==> src/rtl/ksa_add_scheduler.sv <==
//============================================================================
// Module  : ksa_add_scheduler
// Brief   : Round-robin time-sharing of one gate-level Kogge-Stone adder.
//           Optional capture-time self-check under `KSA_SCHED_CHECK_EN`.
// Revision: 1.0 - initial release
//============================================================================
`default_nettype none

module ksa_add_scheduler #(
    parameter int WIDTH         = 16,
    parameter int NREQ          = 4,
    parameter int SETTLE_CYCLES = 3
) (
    input  logic                  clk,
    input  logic                  rst,
    input  logic [NREQ-1:0]       req,
    input  logic [NREQ*WIDTH-1:0] a_in,
    input  logic [NREQ*WIDTH-1:0] b_in,
    input  logic [NREQ-1:0]       cin_in,
    output logic [NREQ-1:0]       gnt,
    output logic [NREQ-1:0]       done,
    output logic [WIDTH-1:0]      sum_out,
    output logic                  cout_out,
    output logic                  busy,
    output logic [WIDTH-1:0]      add_a,
    output logic [WIDTH-1:0]      add_b,
    output logic                  add_cin,
    input  logic [WIDTH-1:0]      add_sum,
    input  logic                  add_cout,
    output logic                  err
);

    localparam int c_PTR_W = (NREQ > 1) ? $clog2(NREQ) : 1;
    localparam int c_CNT_W = $clog2(SETTLE_CYCLES + 1);

    typedef enum logic [0:0] {
        IDLE   = 1'b0,
        SETTLE = 1'b1
    } state_t;

    state_t               r_state;
    state_t               w_next_state;
    logic [c_PTR_W-1:0]   r_ptr;
    logic [c_PTR_W-1:0]   r_owner;
    logic [c_CNT_W-1:0]   r_cnt;
    logic [NREQ-1:0]      r_gnt;
    logic [NREQ-1:0]      r_done;
    logic [WIDTH-1:0]     r_sum;
    logic                 r_cout;
    logic [WIDTH-1:0]     r_add_a;
    logic [WIDTH-1:0]     r_add_b;
    logic                 r_add_cin;
    logic                 w_found;
    logic [c_PTR_W-1:0]   w_win;
    logic                 w_capture;

    // Scan from lowest to highest priority so the last hit (offset 0 = ptr) wins.
    always_comb begin
        w_found = 1'b0;
        w_win   = '0;
        for (int k = NREQ - 1; k >= 0; k--) begin
            int idx;
            idx = int'(r_ptr) + k;
            if (idx >= NREQ) idx = idx - NREQ;
            if (req[idx]) begin
                w_found = 1'b1;
                w_win   = c_PTR_W'(idx);
            end
        end
    end

    assign w_capture = (r_state == SETTLE) && (r_cnt == '0);

    always_comb begin
        w_next_state = r_state;
        case (r_state)
            IDLE:    if (w_found)   w_next_state = SETTLE;
            SETTLE:  if (w_capture) w_next_state = IDLE;
            default: w_next_state = IDLE;
        endcase
    end

    always_ff @(posedge clk) begin
        if (rst) r_state <= IDLE;
        else     r_state <= w_next_state;
    end

    always_ff @(posedge clk) begin
        if (rst) begin
            r_ptr     <= '0;
            r_owner   <= '0;
            r_cnt     <= '0;
            r_gnt     <= '0;
            r_done    <= '0;
            r_sum     <= '0;
            r_cout    <= 1'b0;
            r_add_a   <= '0;
            r_add_b   <= '0;
            r_add_cin <= 1'b0;
        end else begin
            r_gnt  <= '0;
            r_done <= '0;
            if (r_state == IDLE && w_found) begin
                r_add_a      <= a_in[w_win*WIDTH +: WIDTH];
                r_add_b      <= b_in[w_win*WIDTH +: WIDTH];
                r_add_cin    <= cin_in[w_win];
                r_gnt[w_win] <= 1'b1;
                r_owner      <= w_win;
                r_cnt        <= c_CNT_W'(SETTLE_CYCLES - 1);
            end else if (r_state == SETTLE) begin
                if (r_cnt != '0) begin
                    r_cnt <= r_cnt - c_CNT_W'(1);
                end else begin
                    r_sum           <= add_sum;
                    r_cout          <= add_cout;
                    r_done[r_owner] <= 1'b1;
                    r_ptr           <= (r_owner == c_PTR_W'(NREQ - 1)) ? '0
                                                                       : r_owner + c_PTR_W'(1);
                end
            end
        end
    end

`ifdef KSA_SCHED_CHECK_EN
    logic [WIDTH:0] w_ref;
    logic           r_err;

    assign w_ref = {1'b0, r_add_a} + {1'b0, r_add_b} + {{WIDTH{1'b0}}, r_add_cin};

    // Sticky: once the gate-level adder disagrees, only reset clears it.
    always_ff @(posedge clk) begin
        if (rst)                                            r_err <= 1'b0;
        else if (w_capture && ({add_cout, add_sum} != w_ref)) r_err <= 1'b1;
    end

    assign err = r_err;
`else
    assign err = 1'b0;
`endif

    assign gnt      = r_gnt;
    assign done     = r_done;
    assign sum_out  = r_sum;
    assign cout_out = r_cout;
    assign busy     = (r_state == SETTLE);
    assign add_a    = r_add_a;
    assign add_b    = r_add_b;
    assign add_cin  = r_add_cin;

endmodule

`default_nettype wire

==> config.mk <==
export PLATFORM = asap7
export DESIGN_NAME = ksa_add_scheduler
export DESIGN_NICKNAME = d
export VERILOG_FILES = /design/src/rtl/ksa_add_scheduler.sv
export SDC_FILE = /design/constraint.sdc
export NUM_CORES = 1
export LEC_CHECK = 0
export ABC_AREA = 1
export BUFFER_PORTS_ARGS = -buffer_cell BUFx4_ASAP7_75t_R
export CAP_MARGIN = 10
export CORE_ASPECT_RATIO = 1.5
export CORE_UTILIZATION = 45
export CORNER = TC
export DETAILED_ROUTE_END_ITERATION = 8
export PLACE_DENSITY = 0.77
export REMOVE_ABC_BUFFERS = 1
export SLEW_MARGIN = 40
export SYNTH_ARGS = -nofsm -noshare
export SYNTH_HDL_FRONTEND = slang
export SYNTH_SLANG_ARGS = --single-unit
export TNS_END_PERCENT = 50
==> constraint.sdc <==
# times in ps, capacitances in fF
create_clock -name clk -period 835 [get_ports clk]
set_input_delay 83.5 -clock clk [delete_from_list [all_inputs] [get_ports clk]]
set_output_delay 83.5 -clock clk [all_outputs]
set_load 5 [all_outputs]
==> results of run 1 <==
## metrics by stage
step | instances | area (um2)
3_3_place_gp | 871 | 94.4
4_1_cts | 891 | 97.8
5_1_grt | 895 | 99.2
3_5_place_dp | 876 | 95.7
6_report | 895 | 99.2
2_1_floorplan | 539 | 68.8
## metal layers
layer / wire, um / global-route usage, %
M5: 125 / 4.83
M7: 0 / 0
M6: 0 / 0
M4: 172 / 3.86
M2: 553 / 18.6
M3: 921 / 21.8
## cell usage after synthesis (2+ instances only)
cell type	count
NAND3x1	67
INVx2	2
NAND2x1	38
BUFx3	5
AND2x2	8
BUFx4f	3
OAI21x1	103
INVx5	2
NOR2x2	5
XOR2x2	2
DFFHQNx1	65
OA21x2	41
BUFx2	31
BUFx6f	8
AOI21x1	73
AO21x1	3
INVx1	70
AND3x1	7
NOR2x1	43
AND2x4	2
NAND2x2	2
## flip-flops by register name (all words and copies together) (netlist names)
register  cells
add_a        16
add_b        16
add_cin       1
busy          1
cout_out      1
done          4
gnt           4
r_cnt         2
r_owner       2
r_ptr         2
sum_out      16
## power by group through the flow
stage,combinational [mW],sequential [mW],clock (mW)
finish,0.498,0.154,0.0831
global route,0.520,0.155,0.0871
CTS,0.485,0.154,0.0840
detailed placement,0.483,0.159,0
global placement,0.469,0.158,0
floorplan,0.389,0.157,0
## worst max-delay path by stage
stage | end | slack [ps] | start
final | add_b[7] | 366 | r_ptr[0]
after global routing | add_b[0] | 360 | r_ptr[0]
after CTS | add_a[3] | 347 | r_ptr[0]
after detailed placement | add_a[5] | 353 | r_ptr[0]
after global placement | add_a[12] | 255 | r_ptr[0]
after floorplan | add_a[0] | 117 | r_ptr[0]
## area by class of cell
| class | instances | area [um2] |
|---|---|---|
| timing repair buffer | 227 | 24.9 |
| inverter | 74 | 3.44 |
| clock buffer | 11 | 1.79 |
| tap | 114 | 3.32 |
| fill | 817 | 60.4 |
| multi-input combinational | 399 | 46.4 |
| tie | 1 | 0.0437 |
| clock inverter | 4 | 0.365 |
| sequential | 65 | 19.0 |
## worst max-delay path: cells and delay by family, from the launching register on
family | cells | cell delay (ps)
buffers and inverters | 5 | 153
AND/OR/NAND/NOR | 4 | 94
flip-flops | 1 | 103
AO/OA/AOI/OAI | 5 | 67
## cells by family (layout without fill, tap and decap cells)
| family | Yosys count | count (layout) | share of synthesized area [%] |
|---|---|---|---|
| AO/OA/AOI/OAI | 222 | 222 | 34.5 |
| flip-flops | 65 | 65 | 25.9 |
| other | 1 | 1 | 0.0598 |
| buffers and inverters | 122 | 316 | 10.6 |
| XOR/XNOR | 3 | 3 | 0.658 |
| AND/OR/NAND/NOR | 174 | 174 | 28.3 |
==> run metrics, run 1 <==
status finished clean; Clock H-tree levels 3; Min-Delay Path Class input port to flop; post-CTS resize count 0; Placement Rows 57; CP endpoint kind flop; Synth Warn # 1; Crit path largest cell delay 103 ps; Critical Path AT 525 ps; # setup viols final 0; Die Wd 12.4 um; flops & latches, synth 65; most common cell after layout, fill and taps aside BUFx4; Worst-path clk slew 25 ps; nets 932; mapped cell area 73.1 um2; root buffer cell BUFx4; worst skew pair latency 63 ps; Syn Area/Cell 0.125 um2; most frequent cells in the layout BUFx4 (222), OAI21x1 (103), AOI21x1 (73), INVx1 (69), NAND3x1 (67); worst reg2reg path depth 14; Die ar. 218 um2; Ports 215; unrepaired setup endpoints after global routing false; total wire length 1770 um; Clock Skew 4.26 ps; first-pass GRT wire length 2820 um; largest net degree at the start of global routing 70; element type at the critical path start flop; Syn Inst Count 587; overall power 0.735 mW; actual slew at the worst max-slew pin 175 ps; top area cells in the synthesized netlist DFFHQNx1 (26%), OAI21x1 (16%), NAND3x1 (15%); drt wl/cell 1.98 um; FF-to-FF setup slack 366 ps; static leakage 89.4 nW; WP data required 891 ps; Maximum Capacitance Violations 0; Clk pwr share 11.3%; GRT Total Usage 10.1%; die span in y 17.6 um; Post-CTS Setup Bufs 0; number of global-route vias before repair 5922; P_sw 0.352 mW; worst path cell trace INVx5 > NAND2x2 > AOI21x1 > NOR2x1 > INVx2 > AOI21x1 > OAI21x1 > BUFx6f > BUFx24 > BUFx24 > NAND3x1 > AOI21x1 > NOR2x1 > OAI21x1; Synth Flop Type DFFHQNx1; CP max-delay cell DFFHQNx1; gr ovfl total 0; ANT cells 0; RR Endpoint add_b[7]; Final Max Tran Viols 0; most frequent CP cell AOI21x1; hold worst-path end sum_out[5]; Fmax 2130 MHz; port bufs 213; worst r2r src r_ptr[0]; clk buf depth 2; Post-Place Worst Slack 353 ps; initial DRC count 97; hpwl dp 1390 um; Layout area overhead 35.7%; Power Density 7420 nW/um2; min cycle time layout 469 ps; final hold slack 47.1 ps; Hold Path Depth 2; post-route ant nets 0; drt pass-1 iters 4; combinational power share 67.8%; post-synthesis sequential area ratio 25.9%; CTS tree built; worst-path fanout max 31; Core Box Area 160 um2; post-route setup slack 366 ps; DRC 0; Post-Route Utilization 62.2%; routed via count 5774; starting density of the core 45.8%; total negative slack 0 ps; P_int 0.383 mW; Yosys top cell area share 25.9%; Peak VDD IR 3.74 mV; CTS buffer count 9; Reg power frac 20.9%; Worst slew margin 45.4%; Post-CTS Hold Fix Bufs 0; share of cells above drive strength 1 39.6%; final worst path period share 56.2%; post-DR vias/cell 6.45; critical path class flop to flop; worst hold start add_sum[5]; asr flop ratio synth 0%; Final Hold Viols 0; area leader, netlist DFFHQNx1; placer congestion estimate 0.533; Sw Share 47.9%; CTS sink count 65; Synth cell types 28
(Power assumes the default switching activity.)
==> run 2: changes to the inputs <==
clock period = 445 ps   (was 835 ps; I/O delays follow)
==> run metrics, run 2 (synthesized netlist as in run 1, its figures left out) <==
status finished with violations; failing checks max-slew violations, negative setup slack; worst r2r src r_ptr[0]; post-route setup slack -13.3 ps; Fillers 865; worst path cell trace INVx5 > NAND2x2 > AND2x4 > NOR2x2 > NOR2x2 > NOR2x2 > BUFx6f > OAI21x1 > AOI21x1 > NOR2x1 > OAI21x1; initial DRC count 76; gr ovfl total 0; Clock Skew 4.99 ps; routed via count 5714; final instance area 97.8 um2; ANT cells 0; largest net degree at the start of global routing 70; critical path class flop to flop; drt wl/cell 1.97 um; delay-heaviest family, CP simple AND/OR/NAND/NOR gates; Min-Delay Path Class input port to flop; most frequent CP cell NOR2x2; Critical Path AT 515 ps; Placement Rows 57; Setup crit start r_ptr[0]; CP max-delay cell DFFHQNx2; element type at the critical path start flop; clk buf depth 2; static leakage 86.5 nW; first-pass GRT wire length 2830 um; # setup viols final 11; most common cell after layout, fill and taps aside BUFx4; Ports 215; WP data required 502 ps; Post-DP Area 95.3 um2; root buffer cell BUFx4; Fmax 2180 MHz; port bufs 213; hpwl dp 1410 um; starting density of the core 45.8%; Worst slew margin -9.89%; Final Max Tran Viols 30; FF-to-FF setup slack -13 ps; Clock H-tree levels 3; unrepaired setup endpoints after global routing false; final hold slack 10.7 ps; actual slew at the worst max-slew pin 352 ps; die span in y 17.6 um; Die Wd 12.4 um; post-route ant nets 0; share of cells above drive strength 1 39.6%; Worst-path clk slew 25 ps; post-DR vias/cell 6.39; drt pass-1 iters 3; GRT Total Usage 10.1%; worst-path fanout max 69; Maximum Capacitance Violations 0; number of global-route vias before repair 6011; CTS buffer count 9; most frequent cells in the layout BUFx4 (222), OAI21x1 (103), AOI21x1 (73), INVx1 (69), NAND3x1 (67); Crit path buffers/inverters 2; min cycle time layout 458 ps; Power Density 13800 nW/um2; CTS tree built; Layout area overhead 33.7%; CTS sink count 65; total wire length 1760 um; CP endpoint kind flop; Final Hold Viols 0; final worst path period share 103%; Crit path largest cell delay 90 ps; Core Box Area 160 um2; worst reg2reg path depth 11; nets 930; worst skew pair latency 63 ps; placer congestion estimate 0.569; Peak VDD IR 7.32 mV; DRC 0; Die ar. 218 um2; RR Endpoint add_a[15]; Levels on crit path 11; Post-Place Worst Slack 18.8 ps; crit path to add_a[15]
[run 2: cell count changes in the layout (fill, tap and decap cells not counted), sizes merged]
cell  change
INV       -3
BUF       +2
[run 2: layer usage]
layer,global-route usage (%),up-vias,routed length [um]
M1,-,2317,-
M2,18.3,2977,556
M3,21.9,303,909
M4,4.25,117,167
M5,4.57,0,126
M6,0,0,0
M7,0,-,0
[run 2: repair_timing]
action                                 in CTS  in global routing
hold buffers                                0                  0
setup endpoints to repair                   0                 11
endpoints found under the hold margin       0                  0
setup buffers                               0                  0
resized for setup                           0                  1
[run 2: report_power, final]
group	internal (mW)	total, mW	switching (mW)
clock network	0.103	0.168	0.0643
logic	0.330	0.895	0.564
registers	0.268	0.289	0.0209
total	0.702	1.35	0.649
[run 2: stage by stage]
stage | power (mW) | cells | TNS [ps] | utilization (%)
2_1_floorplan | 1.03 | 539 | -9718 | -
3_3_place_gp | 1.18 | 878 | 0 | 59.7
3_5_place_dp | 1.19 | 878 | 0 | 59.7
4_1_cts | 1.35 | 894 | 0 | 61.3
5_1_grt | 1.40 | 894 | 0 | 61.3
6_report | 1.35 | 894 | -75.4 | 61.3
[run 2: worst min-delay path by stage]
stage	startpoint	to	slack [ps]	cells past startpoint
after floorplan	add_cout	cout_out	55	1
after global placement	r_owner[1]	done[1]	66	1
after detailed placement	add_a[0]	add_a[0]	67	3
after CTS	add_sum[5]	sum_out[5]	9	2
after global routing	add_sum[5]	sum_out[5]	6	2
final	add_sum[5]	sum_out[5]	11	2
[run 2: area by class of cell]
class                           count  area [um2]  area share [%]
Multi-Input combinational cell    399        46.4            47.5
Timing Repair Buffer              225        23.2            23.7
Sequential cell                    65        19.0            19.4
Inverter                           74        3.41            3.49
Tap cell                          114        3.32            3.40
Clock buffer                       15        2.35            2.40
Clock inverter                      1      0.0729          0.0746
Tie cell                            1      0.0437          0.0447
==> run 3: changes to the inputs <==
CORE_UTILIZATION = 52   (was 45)
PLACE_DENSITY = 0.87   (was 0.77)
SKIP_LAST_GASP = 1   (was unset)
==> run metrics, run 3 (synthesized netlist as in run 1, its figures left out) <==
Final Hold Viols 0; Min-Delay Path Class input port to flop; Clock H-tree levels 3; Ports 215; Die Wd 11.7 um; WL M4 177 um; worst r2r src r_ptr[0]; Clock Skew 3.94 ps; root buffer cell BUFx4; worst reg2reg path depth 12; placer congestion estimate 0.554; WP data required 503 ps; static leakage 88.2 nW; Worst-path clk slew 23 ps; M4 Use GR 4.90%; Fmax 2320 MHz; most frequent CP cell NOR2x2; post-route ant nets 0; Peak VDD IR 6.02 mV; Fillers 682; GR peak layer M3; CTS tree built; die span in y 16.5 um; port bufs 213; drt pass-1 iters 4; Worst slew margin 56.0%; hold worst-path end sum_out[3]; CP max-delay cell DFFHQNx1; Critical Path AT 489 ps; hpwl dp 1380 um; most frequent cells in the layout BUFx4 (222), OAI21x1 (103), AOI21x1 (73), INVx1 (69), NAND3x1 (67); total wire length 1730 um; M3 wire len 867 um; Core Box Area 138 um2; FF-to-FF setup slack 14 ps; critical path class flop to flop; worst skew pair latency 63 ps; post-DR vias/cell 6.44; most common cell after layout, fill and taps aside BUFx4; GRT Total Usage 11.3%; number of global-route vias before repair 6058; min cycle time layout 431 ps; actual slew at the worst max-slew pin 141 ps; Placement Rows 53; final hold slack 9.73 ps; worst-path fanout max 51; Die ar. 193 um2; CP endpoint kind flop; initial DRC count 90; Crit path largest cell delay 103 ps; worst hold start add_sum[3]; ANT cells 0; total negative slack 0 ps; M2 Use GR 21.2%; Final Max Tran Viols 0; DRC 0; # setup viols final 0; clk buf depth 2; M3 GRT Util 23.5%; Post-Route Utilization 71.6%; final worst path period share 96.8%; Power Density 13900 nW/um2; routed length on M2 545 um; CTS sink count 65; post-CTS resize count 0; RR Endpoint add_a[3]; routed via count 5718; CTS buffer count 9; gr ovfl total 0; largest net degree at the start of global routing 70; Layout area overhead 34.7%; unrepaired setup endpoints after global routing false; Hold Path Depth 2; status finished clean; Maximum Capacitance Violations 0; nets 932; element type at the critical path start flop; worst path cell trace INVx5 > NAND2x2 > AND2x4 > NOR2x2 > NOR2x2 > NOR2x2 > BUFx10 > BUFx24 > OAI21x1 > AOI21x1 > NOR2x1 > OAI21x1; starting density of the core 53.1%; first-pass GRT wire length 2810 um; Post-CTS Setup Bufs 0; share of cells above drive strength 1 39.6%; drt wl/cell 1.94 um; Post-CTS Hold Fix Bufs 0
## run 3: changes by cell type in the layout (fill, tap and decap cells not counted)
cell,change
BUFx10,-1
BUFx3,-4
BUFx6f,+5
DFFHQNx2,-1
DFFHQNx1,+1
INVx3,+1
INVx5,+1
BUFx4f,-2
BUFx24,+2
## run 3: critical path: cells and delay by family, from the launching register on
family                 cells  cell delay, ps
AOI/OAI and AO/OA          3              63
and+or+nand+nor            6             112
buffers and inverters      3             103
DFF                        1             103
## run 3: cell type report
type | count | area (um2) | share of cell area (%)
Clock inverter | 3 | 0.248 | 0.252
Tap cell | 106 | 3.09 | 3.14
Inverter | 74 | 3.41 | 3.46
Tie cell | 1 | 0.0437 | 0.0444
Timing Repair Buffer | 227 | 24.0 | 24.4
Clock buffer | 13 | 2.35 | 2.38
Multi-Input combinational cell | 399 | 46.4 | 47.1
Sequential cell | 65 | 19.0 | 19.2
## run 3: routing by layer
layer | vias to the layer above | share of wire, %
M2 | 2948 | 32
M4 | 119 | 10
M1 | 2321 | -
M7 | - | 0
M5 | 0 | 7.8
M3 | 330 | 50
M6 | 0 | 0
## run 3: power by group
group | total [mW] | leakage, nW | switching [mW] | internal [mW]
Combinational | 0.902 | 69.9 | 0.565 | 0.337
Sequential | 0.289 | 14.6 | 0.0215 | 0.268
Clock | 0.179 | 3.64 | 0.0688 | 0.110
Total | 1.37 | 88.2 | 0.655 | 0.715
## run 3: worst max path at each step
stage,from,to,cells after the start
finish,r_ptr[0],add_a[3],12
global route,r_ptr[0],add_cin,11
CTS,r_ptr[0],add_cin,11
detailed placement,r_ptr[0],add_cin,11
global placement,r_ptr[0],add_cin,11
floorplan,r_ptr[0],add_a[0],11
## run 3: per-stage QoR
step / setup slack, ps / cells / total power [mW] / cell area, um2
final: 14.2 / 888 / 1.37 / 98.5
after global placement: 38.4 / 871 / 1.18 / 95.5
after global routing: 9.30 / 888 / 1.42 / 98.5
after floorplan: -273 / 539 / 1.03 / 68.8
after detailed placement: 33.1 / 871 / 1.19 / 95.5
after CTS: 34.3 / 887 / 1.37 / 98.1
